### src/rtl/stream_transpose_pkg.sv
`default_nettype none
// ---------------------------------------------------------------------------
// stream_transpose_pkg : state type and default geometry for matrix blocks
// Rev 1.0
// ---------------------------------------------------------------------------
package stream_transpose_pkg;

  typedef enum logic [0:0] {
    FILL  = 1'b0,
    DRAIN = 1'b1
  } xpose_state_e;

  localparam int DEFAULT_SIZE_A = 8;
  localparam int DEFAULT_SIZE_B = 8;
  localparam int DEFAULT_N_BITS = 22;

  // Counter width for an index range of n entries, never narrower than 1 bit.
  function automatic int cnt_width(input int n);
    return (n > 1) ? $clog2(n) : 1;
  endfunction

endpackage
`default_nettype wire

### src/rtl/stream_transpose.sv
`default_nettype none
// ---------------------------------------------------------------------------
// stream_transpose : accepts SIZE_A rows of SIZE_B elements, emits the
// transpose as SIZE_B rows of SIZE_A elements.                      Rev 1.0
// ---------------------------------------------------------------------------
module stream_transpose
  import stream_transpose_pkg::*;
#(
  parameter int SIZE_A = DEFAULT_SIZE_A,
  parameter int SIZE_B = DEFAULT_SIZE_B,
  parameter int N_BITS = DEFAULT_N_BITS
) (
  input  logic                           clk,
  input  logic                           rst_n,
  input  logic                           in_valid,
  output logic                           in_ready,
  input  logic [SIZE_B-1:0][N_BITS-1:0]  in_row,
  output logic                           out_valid,
  input  logic                           out_ready,
  output logic [SIZE_A-1:0][N_BITS-1:0]  out_row,
  output logic                           out_last,
  output logic                           busy
);

  localparam int ROW_W = cnt_width(SIZE_A);
  localparam int COL_W = cnt_width(SIZE_B);
  localparam logic [ROW_W-1:0] ROW_LAST = ROW_W'(SIZE_A - 1);
  localparam logic [COL_W-1:0] COL_LAST = COL_W'(SIZE_B - 1);

  xpose_state_e      state, state_nxt;
  logic [ROW_W-1:0]  row_cnt, row_cnt_nxt;
  logic [COL_W-1:0]  col_cnt, col_cnt_nxt;
  logic [N_BITS-1:0] buffer [SIZE_A][SIZE_B];

  always_ff @(posedge clk) begin
    if (!rst_n) begin
      state   <= FILL;
      row_cnt <= '0;
      col_cnt <= '0;
    end else begin
      state   <= state_nxt;
      row_cnt <= row_cnt_nxt;
      col_cnt <= col_cnt_nxt;
    end
  end

  // Handshake outputs come from state only, never from the partner's strobe.
  always_comb begin
    state_nxt   = state;
    row_cnt_nxt = row_cnt;
    col_cnt_nxt = col_cnt;
    in_ready    = 1'b0;
    out_valid   = 1'b0;
    out_last    = 1'b0;
    case (state)
      FILL: begin
        in_ready = 1'b1;
        if (in_valid) begin
          if (row_cnt == ROW_LAST) begin
            row_cnt_nxt = '0;
            state_nxt   = DRAIN;
          end else begin
            row_cnt_nxt = row_cnt + ROW_W'(1);
          end
        end
      end
      DRAIN: begin
        out_valid = 1'b1;
        out_last  = (col_cnt == COL_LAST);
        if (out_ready) begin
          if (col_cnt == COL_LAST) begin
            col_cnt_nxt = '0;
            state_nxt   = FILL;
          end else begin
            col_cnt_nxt = col_cnt + COL_W'(1);
          end
        end
      end
      default: state_nxt = FILL;
    endcase
  end

  // Storage is intentionally left out of reset; stale contents are never shown.
  always_ff @(posedge clk) begin
    if (in_valid && in_ready) begin
      for (int j = 0; j < SIZE_B; j++) begin
        buffer[row_cnt][j] <= in_row[j];
      end
    end
  end

  always_comb begin
    for (int i = 0; i < SIZE_A; i++) begin
      out_row[i] = buffer[i][col_cnt];
    end
  end

  assign busy = (state != FILL) || (row_cnt != '0);

endmodule
`default_nettype wire
### config.mk
export PLATFORM = asap7
export DESIGN_NAME = stream_transpose
export DESIGN_NICKNAME = d
export VERILOG_FILES = /design/src/rtl/stream_transpose_pkg.sv /design/src/rtl/stream_transpose.sv
export SDC_FILE = /design/constraint.sdc
export NUM_CORES = 1
export LEC_CHECK = 0
export BUFFER_PORTS_ARGS = -buffer_cell BUFx2_ASAP7_75t_R
export CORE_AREA = 2 2 49.3 49.5
export CORNER = TC
export DETAILED_ROUTE_END_ITERATION = 6
export DIE_AREA = 0 0 51.3 51.5
export PLACE_DENSITY = 0.58
export RECOVER_POWER = 50
export SLEW_MARGIN = 20
export SYNTH_ARGS = -nofsm -noshare
export SYNTH_HDL_FRONTEND = slang
export SYNTH_SLANG_ARGS = --single-unit
### constraint.sdc
# times in ps, capacitances in fF
create_clock -name clk -period 260 [get_ports clk]
set_input_delay 0 -clock clk [delete_from_list [all_inputs] [get_ports clk]]
set_output_delay 0 -clock clk [all_outputs]
set_load 5 [all_outputs]
* Yosys cells after proc, flatten, opt, wreduce, memory -nomap -nowiden
Memories as Yosys holds them, arrays and structs flattened.
Cells that the tools add are included.
** Word-level totals
- Memories kept :: 1
- Input port bits :: 180
- Flip-flop bits (word level) :: 7
- Output and inout port bits :: 180
- Word-level logic and storage cells :: 52
- Bits in writable memories :: 1408
** Cells by class
- Bitwise operators :: 2
- Reductions and logical operators :: 5
- $add $sub $neg :: 2
- Equal/unequal tests :: 2
- Muxes and demuxes :: 36
- Magnitude comparators :: 1
** Memory list
- buffer :: words 8, width 176, read ports 8, clocked after Yosys merged registers in 0, wr ports 1, line stream_transpose.sv:33 : logic [N_BITS-1:0] buffer [SIZE_A][SIZE_B];
** Operators with widths (number)
- $bmux 22 s3 :: 8
- $mux 22 :: 16
- $mux 1 :: 9
- $add 3x1->3 const B :: 2
- $eq 3x3->1 const B :: 2
- $mux 3 :: 2
- $ge 4x4->1 const B :: 1
- $not 3->4 :: 1
- $reduce_and 2->1 :: 2
- $reduce_bool 3->1 :: 1
- $pmux 1 s2 :: 1
- $logic_and 1x1->1 :: 1
- $logic_or 1x1->1 :: 1
- $not 1->1 :: 1

* Depth between registers and ports, before layout
Gate-level depths: netlist of the first run.
- Depth in word-level cells :: 4
- Gate-level depth with buffers :: 7
- Mapped depth without buffers :: 4

* Least setup slack after synthesis of the first run
OpenSTA, ideal clock, no wires.
- Path type :: reg2reg
- Start :: register state
- End :: memory buffer[4][10] (netlist name)
- Arrival :: 263.1 ps
- Setup time :: 20.0 ps
- Path buffers :: 4
- Setup slack :: -23.2 ps
- Stages on the path, launching flop included :: 7
- Data required time :: 240.0 ps
- Period minus slack after synthesis :: 283.2 ps
- Cells stage by stage :: DFFHQNx1 -> BUFx3 -> AND5x1 -> BUFx4f -> BUFx3 -> BUFx2 -> AO21x1
** On the way
- Word-level cells in the longest chain between the ends :: 4
** RTL lines
- start, declared :: line stream_transpose.sv:30 : xpose_state_e state, state_nxt;
- start signal, assigned :: line stream_transpose.sv:41 : state <= state_nxt;
- $mux 1 :: line stream_transpose.sv:55 : case (state)
- $logic_and 1x1->1 :: line stream_transpose.sv:85 : if (in_valid && in_ready) begin
- $mux 1 :: line stream_transpose.sv:85
- $mux 1 (implied by the code) :: line stream_transpose.sv:87 : buffer[row_cnt][j] <= in_row[j];
- end, declared :: line stream_transpose.sv:33
Every way passes these cells.

==> run_results.csv, run 1 <==
group,metric,value,unit
run_status,outcome,"finished, violations left",
run_status,failed_checks,"negative setup slack",
timing,maxSlewViolCount,0,
clock_network,cts_buffer_depth,3,
final_layout,final_nets,8242,
die,dieHeight,51.5,um
grt,overflow,0,
drt,drtAntennaViolNets,0,
clock_network,clk_latency,101,ps
logic_synthesis,synth-simple-area-share,22.6,%
logic_synthesis,synth_compound_area_share,22.8,%
critical_path,critical_path_class,"reg2out",
timing,final_hold_viol_count,0,
logic_synthesis,syn_area_per_cell,0.129,sq um
power_and_ir_drop,p_int,15.8,mW
final_layout,num_antenna_cells,0,
logic_synthesis,synth_comb_area_leader,"compound AO/OA/AOI/OAI gates",
drt,wl_m4,5.53,mm
power_and_ir_drop,seq_power_share,48.1,%
clock_network,cts_tree,"built",
logic_synthesis,synthArstFlopShare,0,%
die,core_area,0.00223,sq mm
die,dieArea,0.00264,sq mm
logic_synthesis,synth_area_leaders,"DFFHQNx1 45%, AO21x1 13%, NOR2x1 12%",
grt,grt_max_degree,60,
placement,place_ws,-82.4,ps
power_and_ir_drop,p_sw,6.19,mW
drt,drtIter0Drc,2005,
grt,grt_usage,15.0,%
logic_synthesis,synthAdderAreaFrac,0,%
placement,place_area,943,sq um
grt,grt_pass1_wl,45.3,mm
final_layout,layout_common_cells,"1412 x DFFHQNx1, 1408 x AO21x1, 1244 x NOR2x1, 909 x BUFx2, 672 x INVx1",
logic_synthesis,synth.net_count,7261,
clock_network,cts_buffers,81,
power_and_ir_drop,power.total,22.0,mW
logic_synthesis,synth.distinct_cells,28,
placement,dp_hpwl,22.5,mm
drt,top_layer,"M7",
logic_synthesis,synth_top_flop_cell,"DFFHQNx1",
die,num_rows,175,
timing,finalCritPeriodShare,166,%
die,start_util,40.9,%
timing,layout_min_cycle_time,433,ps
die,fp.dieW,51.3,um
critical_path,cp_max_fo,31,
logic_synthesis,syn_area,913,sq um
clock_network,htreeDepth,3,
drt,drc,0,
drt,routed_wl,35.6,mm
final_layout,fillers,11000,
power_and_ir_drop,power_switching_share,28.1,%
timing,tightest_slew,131,ps
critical_path,worst-endpoint-arrival,433,ps
logic_synthesis,synth_top_cell_area_share,45.2,%
clock_network,cts_root_buf,"BUFx16f",
timing,max_freq,2.31,GHz
final_layout,layout_commonest_cell,"DFFHQNx1",
timing,worst_slack,-173,ps
power_and_ir_drop,comb_power_share,23.5,%
min_path,hp-class,"in2reg",
logic_synthesis,synth_seq_cells,1415,
power_and_ir_drop,pwr-share-clk,28.3,%
job,max-cap-violations,0,
critical_path,critPathCaptureType,"output pin",
drt,first_pass_iters,5,
final_layout,layout-drive-gt1-share,29.9,%
die,pin_count,360,
power_and_ir_drop,ir_worst_vdd,10000,uV
power_and_ir_drop,cellPowerDensity,20800,mW/mm^2
drt,dr_wl_m3,16.6,mm
clock_network,path_clk_slew,18,ps
grt,grt_pass1_vias,57300,
drt,vias,73800,
timing,slew_headroom,59.1,%
logic_synthesis,ys_seq_area_share,45.2,%
timing,rsz0062_at_grt,"yes",
logic_synthesis,postSynthCellCount,7081,
placement,gp_congestion,0.609,
final_layout,areaGrowthSynthToFinish,16.2,%
clock_network,cts.sinks,1415,
drt,m2_length,12.1,mm
timing,finClkSkew,10.4,ps
logic_synthesis,synth_warnings,1,
critical_path,crit_required,260,ps
final_layout,fin_area,0.00106,sq mm
logic_synthesis,synth_area_leader_cell,"DFFHQNx1",
placement,io_buffers,359,
logic_synthesis,synth-xor-area-share,0.0351,%
critical_path,critPathLaunchType,"register",
timing,setup-violations-final,1577,
drt,wire_per_inst,4.16,um
drt,viasPerCell,8.62,
power_and_ir_drop,leakagePower,1050,nW
## cells in the mapped netlist (5+ instances only)
cell type / n
BUFx4f: 16
OA211x2: 666
AND5x1: 5
BUFx12f: 51
AND3x1: 82
AND2x2: 128
DFFHQNx1: 1415
BUFx2: 294
OR4x1: 176
NAND2x1: 670
AO21x1: 1408
BUFx6f: 40
INVx1: 673
NOR2x1: 1244
AOI211x1: 38
BUFx3: 150
## metal layers
| metal | global-route usage [%] | up-vias |
|---|---|---|
| M7 | 0 | - |
| M6 | 0 | 10 |
| M5 | 3.48 | 44 |
| M4 | 6.13 | 727 |
| M3 | 30.1 | 6095 |
| M2 | 33.7 | 41600 |
| M1 | - | 25300 |
## cell families (layout without fill, tap and decap cells)
kind of cell | count (synthesis) | after routing
AO/OA/AOI/OAI | 2117 | 2117
buffers and inverters | 1227 | 2272
flip-flops | 1415 | 1415
AND/OR/NAND/NOR | 2320 | 2322
XOR/XNOR | 2 | 2
## sequential cells by signal, indices dropped and copies added (netlist names)
| name | flops |
|---|---|
| col_cnt | 3 |
| state | 1 |
| row_cnt | 3 |
| buffer | 1408 |
## path summary, 6_finish.rpt
path / from / to / slack (ps) / depth (start not counted)
hold / removal: in_row[11] / buffer[1][165]$_DFFE_PP_ / 14 / 5
setup reg to reg: state$_SDFF_PN0_ / buffer[2][8]$_DFFE_PP_ / -71 / 5
hold reg to reg: buffer[7][147]$_DFFE_PP_ / buffer[7][147]$_DFFE_PP_ / 65 / 2
setup / recovery: col_cnt[1]$_SDFFE_PN0P_ / out_row[36] / -173 / 5
## final cells by class
type / instances / area, sq um / area share, %
Clock inverter: 16 / 2.81 / 0.265
Sequential cell: 1415 / 413 / 38.9
Tap cell: 438 / 12.8 / 1.20
Timing Repair Buffer: 1446 / 142 / 13.4
Multi-Input combinational cell: 4441 / 416 / 39.2
Clock buffer: 133 / 43.7 / 4.12
Inverter: 676 / 29.8 / 2.81
Timing Repair inverter: 1 / 0.190 / 0.0179
## through the flow
stage          hold slack (ps)  util (%)  TNS [ps]  std cells
3_5_place_dp              34.8      42.3    -15423       7679
2_1_floorplan            0.351         -     -1303       7081
5_1_grt                   5.41      47.5    -78824       8566
6_report                  14.4      47.5    -71194       8566
4_1_cts                 0.0301      46.9    -44294       8508
3_3_place_gp              34.5      42.3    -15444       7679
## critical path: stages (launching register included)
cell	delay, ps
DFFHQNx3	89
AND2x6	44
BUFx10	35
OA211x2	53
OR4x1	54
BUFx3	35
## timing repair
item | CTS | global route
endpoints found under the hold margin | 1415 | 0
gates resized for setup | 151 | 178
hold buffers | 666 | 0
setup buffers | 11 | 23
cloned | 4 | 35
endpoints found under the setup margin | 1282 | 1518
pin swaps | 41 | 111
## power groups by stage
| stage | Sequential [mW] | Clock [mW] | Combinational [mW] |
|---|---|---|---|
| final | 10.6 | 6.24 | 5.18 |
| after CTS | 10.6 | 6.21 | 5.12 |
| after detailed placement | 10.8 | 0 | 4.84 |
| after floorplan | 10.7 | 0 | 3.88 |
| after global placement | 10.8 | 0 | 4.81 |
| after global routing | 10.7 | 6.40 | 5.41 |
Power figures use the tool's default switching activity.
==> run 2: changes to the inputs <==
==> constraint.sdc (replaced) <==
# times in ps, capacitances in fF
create_clock -name clk -period 260 [get_ports clk]
set_input_delay 0 -clock clk [delete_from_list [all_inputs] [get_ports clk]]
set_output_delay 0 -clock clk [all_outputs]
set_load 2 [all_outputs]
==> run 2 against run 1 <==
The run still ends with negative setup slack unresolved; power fell by 2.3%; sequential share of layout area increased by 0.12 points; sequential cell count is the same; cell area shrank 0.30%; core utilization fell by 0.14 points; register-to-register slack got worse by 11 ps; global-route usage is 0.086 points higher; non-clock buffer count rose by 60; routed wire length fell by 1.4%; cell count grew 0.51%; critical path depth is 2 higher; die area stayed put.
==> run_results.csv, run 2 (synthesis results as in run 1) <==
group,metric,value,unit
timing,tightest_slew,139,ps
grt,grt_pass1_vias,58300,
die,pin_count,360,
drt,drtAntennaViolNets,0,
timing,max_freq,2.33,GHz
run_status,failed_checks,"negative setup slack",
drt,drtIter0Drc,1793,
final_layout,num_antenna_cells,0,
timing,finClkSkew,10.7,ps
timing,worst_slack,-169,ps
final_layout,layout-drive-gt1-share,30.2,%
clock_network,cts_buffers,78,
timing,layout_min_cycle_time,429,ps
die,start_util,40.9,%
critical_path,critPathCaptureType,"output pin",
min_path,whs_path_depth,5,
die,fp.dieW,51.3,um
critical_path,crit_path_top_delay_cell,"DFFHQNx3",
critical_path,cp_top_family,"buffers and inverters",
grt,grt_usage,15.1,%
clock_network,cts_buffer_depth,3,
clock_network,cts.sinks,1415,
timing,slew_headroom,56.4,%
power_and_ir_drop,cellPowerDensity,20300,mW/mm^2
die,dieArea,0.00264,sq mm
min_path,worstHoldEndpoint,"buffer[2][120]$_DFFE_PP_",
placement,io_buffers,359,
min_path,min_from,"in_row[54]",
final_layout,largest_register_ffs,1408,
power_and_ir_drop,ir_worst_vdd,9330,uV
timing,rsz0062_at_grt,"yes",
drt,wire_per_inst,4.08,um
die,num_rows,175,
final_layout,stdcell_count,8610,
job,max-cap-violations,0,
placement,placedCellCount,7751,
final_layout,top_regs,"buffer (1408), col_cnt (3), row_cnt (3)",
drt,routed_wl,35.1,mm
final_layout,layout_commonest_cell,"DFFHQNx1",
final_layout,final_nets,8298,
clock_network,htreeDepth,3,
timing,maxSlewViolCount,0,
clock_network,cts_root_buf,"BUFx16f",
final_layout,layout_common_cells,"1412 x DFFHQNx1, 1408 x AO21x1, 1244 x NOR2x1, 977 x BUFx2, 672 x INVx1",
final_layout,areaGrowthSynthToFinish,15.8,%
die,core_area,0.00223,sq mm
die,dieHeight,51.5,um
clock_network,clk_latency,100,ps
critical_path,r2r-end,"buffer[4][130]$_DFFE_PP_",
placement,gp_congestion,0.618,
critical_path,critPathLaunchType,"register",
timing,holdWs,12.6,ps
grt,grt_pass1_wl,45.7,mm
grt,overflow,0,
timing,finalCritPeriodShare,165,%
critical_path,critical_path_class,"reg2out",
placement,dp_hpwl,23.2,mm
min_path,hp-class,"in2reg",
critical_path,worstPathCellList,"BUFx12f, INVx6, BUFx10, NAND2x1, OA211x2, OR4x1, BUFx2",
drt,vias,73000,
drt,drc,0,
timing,setup-violations-final,1569,
clock_network,cts_tree,"built",
critical_path,reg2reg_from,"state$_SDFF_PN0_",
placement,place_ws,-83.4,ps
final_layout,regMostFlops,"buffer",
critical_path,worst-endpoint-arrival,429,ps
drt,first_pass_iters,5,
critical_path,cp_max_fo,43,
critical_path,cpPeakStageDelay,75,ps
power_and_ir_drop,leakagePower,1040,nW
critical_path,crit_required,260,ps
run_status,outcome,"finished, violations left",
critical_path,reg2reg_depth,6,
drt,viasPerCell,8.48,
critical_path,reg2reg_slack,-82,ps
clock_network,path_clk_slew,21,ps
timing,final_hold_viol_count,0,
grt,grt_max_degree,57,
critical_path,critPathBufInv,4,
[run 2: area by class of cell]
| class | count | area (sq um) |
|---|---|---|
| clock buffer | 123 | 41.7 |
| clock inverter | 11 | 1.27 |
| fill | 11100 | 1170 |
| inverter | 676 | 29.8 |
| multi-input combinational | 4439 | 415 |
| sequential | 1415 | 413 |
| tap | 438 | 12.8 |
| timing repair buffer | 1506 | 144 |
| timing repair inverter | 2 | 0.262 |
[run 2: worst register-to-register path: cells and delay by family (launching register included)]
kind / cells / stage delay [ps]
buffers and inverters: 3 / 121
DFF: 1 / 51
and+or+nand+nor: 2 / 135
AOI/OAI and AO/OA: 1 / 25
[run 2: what timing repair did]
action                                  4_1_cts  5_1_grt
cloned                                       13        4
setup buffers                                18       12
resized for setup                           174       52
endpoints found under the setup margin     1218     1377
hold buffers                                678        0
pin swaps                                    52       55
hold endpoints to repair                   1415        0
[run 2: layer usage]
metal | vias to the layer above | track usage, % | wire length, um
M5 | 24 | 3.03 | 1150
M2 | 41000 | 33.7 | 11800
M4 | 661 | 6.34 | 5570
M6 | 12 | 0.0778 | 29
M7 | - | 0.0895 | 25
M3 | 5835 | 30.5 | 16500
M1 | 25400 | - | -
[run 2: report_power, final]
group	total [mW]	leakage [nW]	switching (mW)	internal, mW
clock	5.97	67.9	2.39	3.58
sequential	10.6	319	1.28	9.31
combinational	4.93	655	2.23	2.71
total	21.5	1040	5.90	15.6
[run 2: per-stage QoR]
step / power (mW) / util [%] / cell area, sq um / setup TNS, ps
after floorplan: 14.3 / - / 914 / -758
after global placement: 15.4 / 42.7 / 952 / -19196
after detailed placement: 15.4 / 42.7 / 952 / -18259
after CTS: 21.4 / 47.3 / 1050 / -45333
after global routing: 22.0 / 47.4 / 1060 / -74222
final: 21.5 / 47.4 / 1060 / -74583
[run 2: worst max-delay path by stage]
| stage | from | end | slack (ps) | cells after the start |
|---|---|---|---|---|
| final | col_cnt[0]$_SDFFE_PN0P_ | out_row[75] | -169 | 7 |
| after global routing | col_cnt[0]$_SDFFE_PN0P_ | out_row[78] | -179 | 7 |
| after CTS | col_cnt[0]$_SDFFE_PN0P_ | out_row[62] | -173 | 8 |
| after detailed placement | col_cnt[0]$_SDFFE_PN0P_ | out_row[84] | -83 | 7 |
| after global placement | col_cnt[0]$_SDFFE_PN0P_ | out_row[63] | -83 | 7 |
| after floorplan | state$_SDFF_PN0_ | buffer[4][10]$_DFFE_PP_ | -5 | 6 |
==> run 3: changes to the inputs <==
--- a/config.mk
+++ b/config.mk
@@ -6,10 +6,11 @@
 export NUM_CORES = 1
 export LEC_CHECK = 0
 export BUFFER_PORTS_ARGS = -buffer_cell BUFx2_ASAP7_75t_R
-export CORE_AREA = 2 2 49.3 49.5
+export CORE_AREA = 2 2 58.5 41.8
 export CORNER = TC
+export CTS_CLUSTER_DIAMETER = 30
 export DETAILED_ROUTE_END_ITERATION = 6
-export DIE_AREA = 0 0 51.3 51.5
+export DIE_AREA = 0 0 60.5 43.8
 export PLACE_DENSITY = 0.58
 export RECOVER_POWER = 50
 export SLEW_MARGIN = 20
==> run 3 against run 2 <==
The run still ends with negative setup slack unresolved; maximum frequency is 2.9% lower; cell count rose by 0.57%; routed wire length is 4.6% lower; setup slack lost 13 ps; core utilization grew 0.48 points; global-route usage fell by 0.83 points; critical path type unchanged; critical endpoint is now out_row[120].
==> run_results.csv, run 3 (synthesis results as in run 1) <==
group,metric,value,unit
power_and_ir_drop,pwr-share-clk,27.3,%
critical_path,cpPeakStageDelay,82,ps
clock_network,cts.sinks,1415,
clock_network,cts_buffers,73,
clock_network,cts_buffer_depth,3,
run_status,failed_checks,"negative setup slack",
power_and_ir_drop,ir_worst_vdd,7920,uV
timing,finClkSkew,12.8,ps
timing,rsz0062_at_grt,"yes",
power_and_ir_drop,leakagePower,1060,nW
drt,viasPerCell,8.37,
die,num_rows,146,
grt,overflow,0,
clock_network,cts_root_buf,"BUFx16f",
grt,grt_usage,14.3,%
die,dieHeight,43.8,um
final_layout,largest_register_ffs,1408,
critical_path,worst-endpoint-arrival,442,ps
die,core_area,0.00222,sq mm
grt,grt_max_degree,62,
critical_path,crit_required,260,ps
timing,finalCritPeriodShare,170,%
power_and_ir_drop,power.total,21.3,mW
timing,worst_slack,-182,ps
final_layout,regMostFlops,"buffer",
job,max-cap-violations,0,
timing,maxSlewViolCount,0,
placement,io_buffers,359,
placement,placedCellCount,7707,
final_layout,layout_commonest_cell,"DFFHQNx1",
power_and_ir_drop,p_int,15.5,mW
final_layout,final_nets,8341,
critical_path,worst_path_most_repeated_cell,"BUFx12f",
timing,setup-violations-final,1571,
critical_path,critPathLaunchType,"register",
clock_network,cts_tree,"built",
drt,drc,0,
power_and_ir_drop,p_sw,5.82,mW
critical_path,worstPathCellList,"BUFx12f, BUFx6f, INVx8, BUFx12f, BUFx12f, NAND2x1, OA211x2, OR4x1, BUFx3",
timing,layout_min_cycle_time,442,ps
run_status,outcome,"finished, violations left",
drt,routed_wl,33.5,mm
power_and_ir_drop,power_switching_share,27.3,%
drt,wire_per_inst,3.87,um
clock_network,htreeDepth,3,
grt,grtUsagem2,34.3,%
power_and_ir_drop,cellPowerDensity,20000,mW/mm^2
timing,tightest_slew,139,ps
drt,drtIter0Drc,1787,
min_path,hp-class,"in2reg",
final_layout,top_regs,"buffer (1408), col_cnt (3), row_cnt (3)",
final_layout,num_antenna_cells,0,
final_layout,stdcell_count,8659,
final_layout,final-seq-area,413,sq um
die,start_util,41.0,%
critical_path,critical_path_class,"reg2out",
critical_path,cp_max_fo,15,
die,pin_count,360,
final_layout,fillers,10900,
grt,m3_usage,27.6,%
drt,vias,72500,
die,dieArea,0.00265,sq mm
timing,slew_headroom,56.6,%
power_and_ir_drop,seq_power_share,49.7,%
drt,first_pass_iters,4,
critical_path,crit_path_top_delay_cell,"DFFHQNx3",
final_layout,areaGrowthSynthToFinish,16.7,%
timing,max_freq,2.26,GHz
power_and_ir_drop,comb_power_share,23.0,%
grt,grt_pass1_vias,57900,
grt,grt.m4_usage,5.14,%
timing,final_hold_viol_count,0,
grt,busiest_layer,"M2",
placement,gp_congestion,0.602,
final_layout,layout_common_cells,"1412 x DFFHQNx1, 1408 x AO21x1, 1243 x NOR2x1, 984 x BUFx2, 672 x INVx1",
clock_network,clk_latency,103,ps
placement,dp_hpwl,22.6,mm
drt,drtAntennaViolNets,0,
final_layout,layout-drive-gt1-share,30.8,%
grt,grt_pass1_wl,43.9,mm
die,fp.dieW,60.5,um
critical_path,critPathCaptureType,"output pin",
final_layout,multi_input_area,416,sq um
clock_network,path_clk_slew,23,ps
[run 3: cell types whose count changed in the layout (fill, tap and decap cells not counted), moves of 6 or more]
cell	delta
BUFx3	+27
BUFx12f	+24
NAND2x2	+14
BUFx4	+13
BUFx6f	-32
INVx3	+6
NAND2x1	-14
BUFx4f	+8
BUFx10	-13
BUFx2	+7
[run 3: per-layer routing]
layer,up-vias,share of wire (%),wire (um)
M7,-,0,0
M2,40600,37,12500
M4,584,15,4900
M6,0,0.21,70
M3,5776,45,15000
M5,16,3.0,1020
M1,25500,-,-
[run 3: what timing repair did]
item | 4_1_cts | 5_1_grt
hold endpoints to repair | 1415 | 0
hold buffers | 726 | 0
endpoints found under the setup margin | 1330 | 1482
pin swaps | 99 | 91
gates resized for setup | 236 | 134
setup buffers | 24 | 23
cloned | 20 | 27
[run 3: final timing paths]
| kind | slack, ps | start | cells after the start | endpoint |
|---|---|---|---|---|
| setup / recovery | -182 | col_cnt[0]$_SDFFE_PN0P_ | 9 | out_row[120] |
| hold / removal | 12 | in_row[127] | 6 | buffer[6][61]$_DFFE_PP_ |
| setup reg to reg | -64 | state$_SDFF_PN0_ | 6 | buffer[3][7]$_DFFE_PP_ |
| hold reg to reg | 65 | buffer[7][150]$_DFFE_PP_ | 2 | buffer[7][150]$_DFFE_PP_ |
[run 3: area by class of cell]
class | instances | share of cell area [%]
Clock buffer | 118 | 3.77
Clock inverter | 15 | 0.138
Inverter | 676 | 2.80
Multi-Input combinational cell | 4441 | 39.1
Sequential cell | 1415 | 38.8
Tap cell | 440 | 1.20
Timing Repair Buffer | 1552 | 14.2
Timing Repair inverter | 2 | 0.0274
[run 3: power by group through the flow]
stage | Sequential, mW | Combinational (mW) | Clock [mW]
final | 10.6 | 4.91 | 5.82
after global routing | 10.7 | 5.14 | 5.98
after CTS | 10.6 | 4.86 | 5.80
after detailed placement | 10.8 | 4.56 | 0
after global placement | 10.8 | 4.54 | 0
after floorplan | 10.7 | 3.64 | 0
[run 3: critical path, delay by kind of cell, from the launching register on]
| family | cells | cell delay [ps] |
|---|---|---|
| buffers and inverters | 6 | 140 |
| flip-flops | 1 | 82 |
| AO/OA/AOI/OAI | 1 | 37 |
| AND/OR/NAND/NOR | 2 | 56 |
[run 3: through the flow]
stage	cell area (sq um)	setup WS [ps]	setup TNS (ps)	hold WS [ps]	utilization [%]
6_report	1060	-182	-72167	12.3	47.9
5_1_grt	1060	-188	-79751	7.56	47.9
4_1_cts	1060	-171	-41971	0.0614	47.4
3_5_place_dp	945	-79.0	-14466	33.1	42.5
3_3_place_gp	945	-79.2	-14315	33.2	42.5
2_1_floorplan	914	-5.40	-758	1.85	-
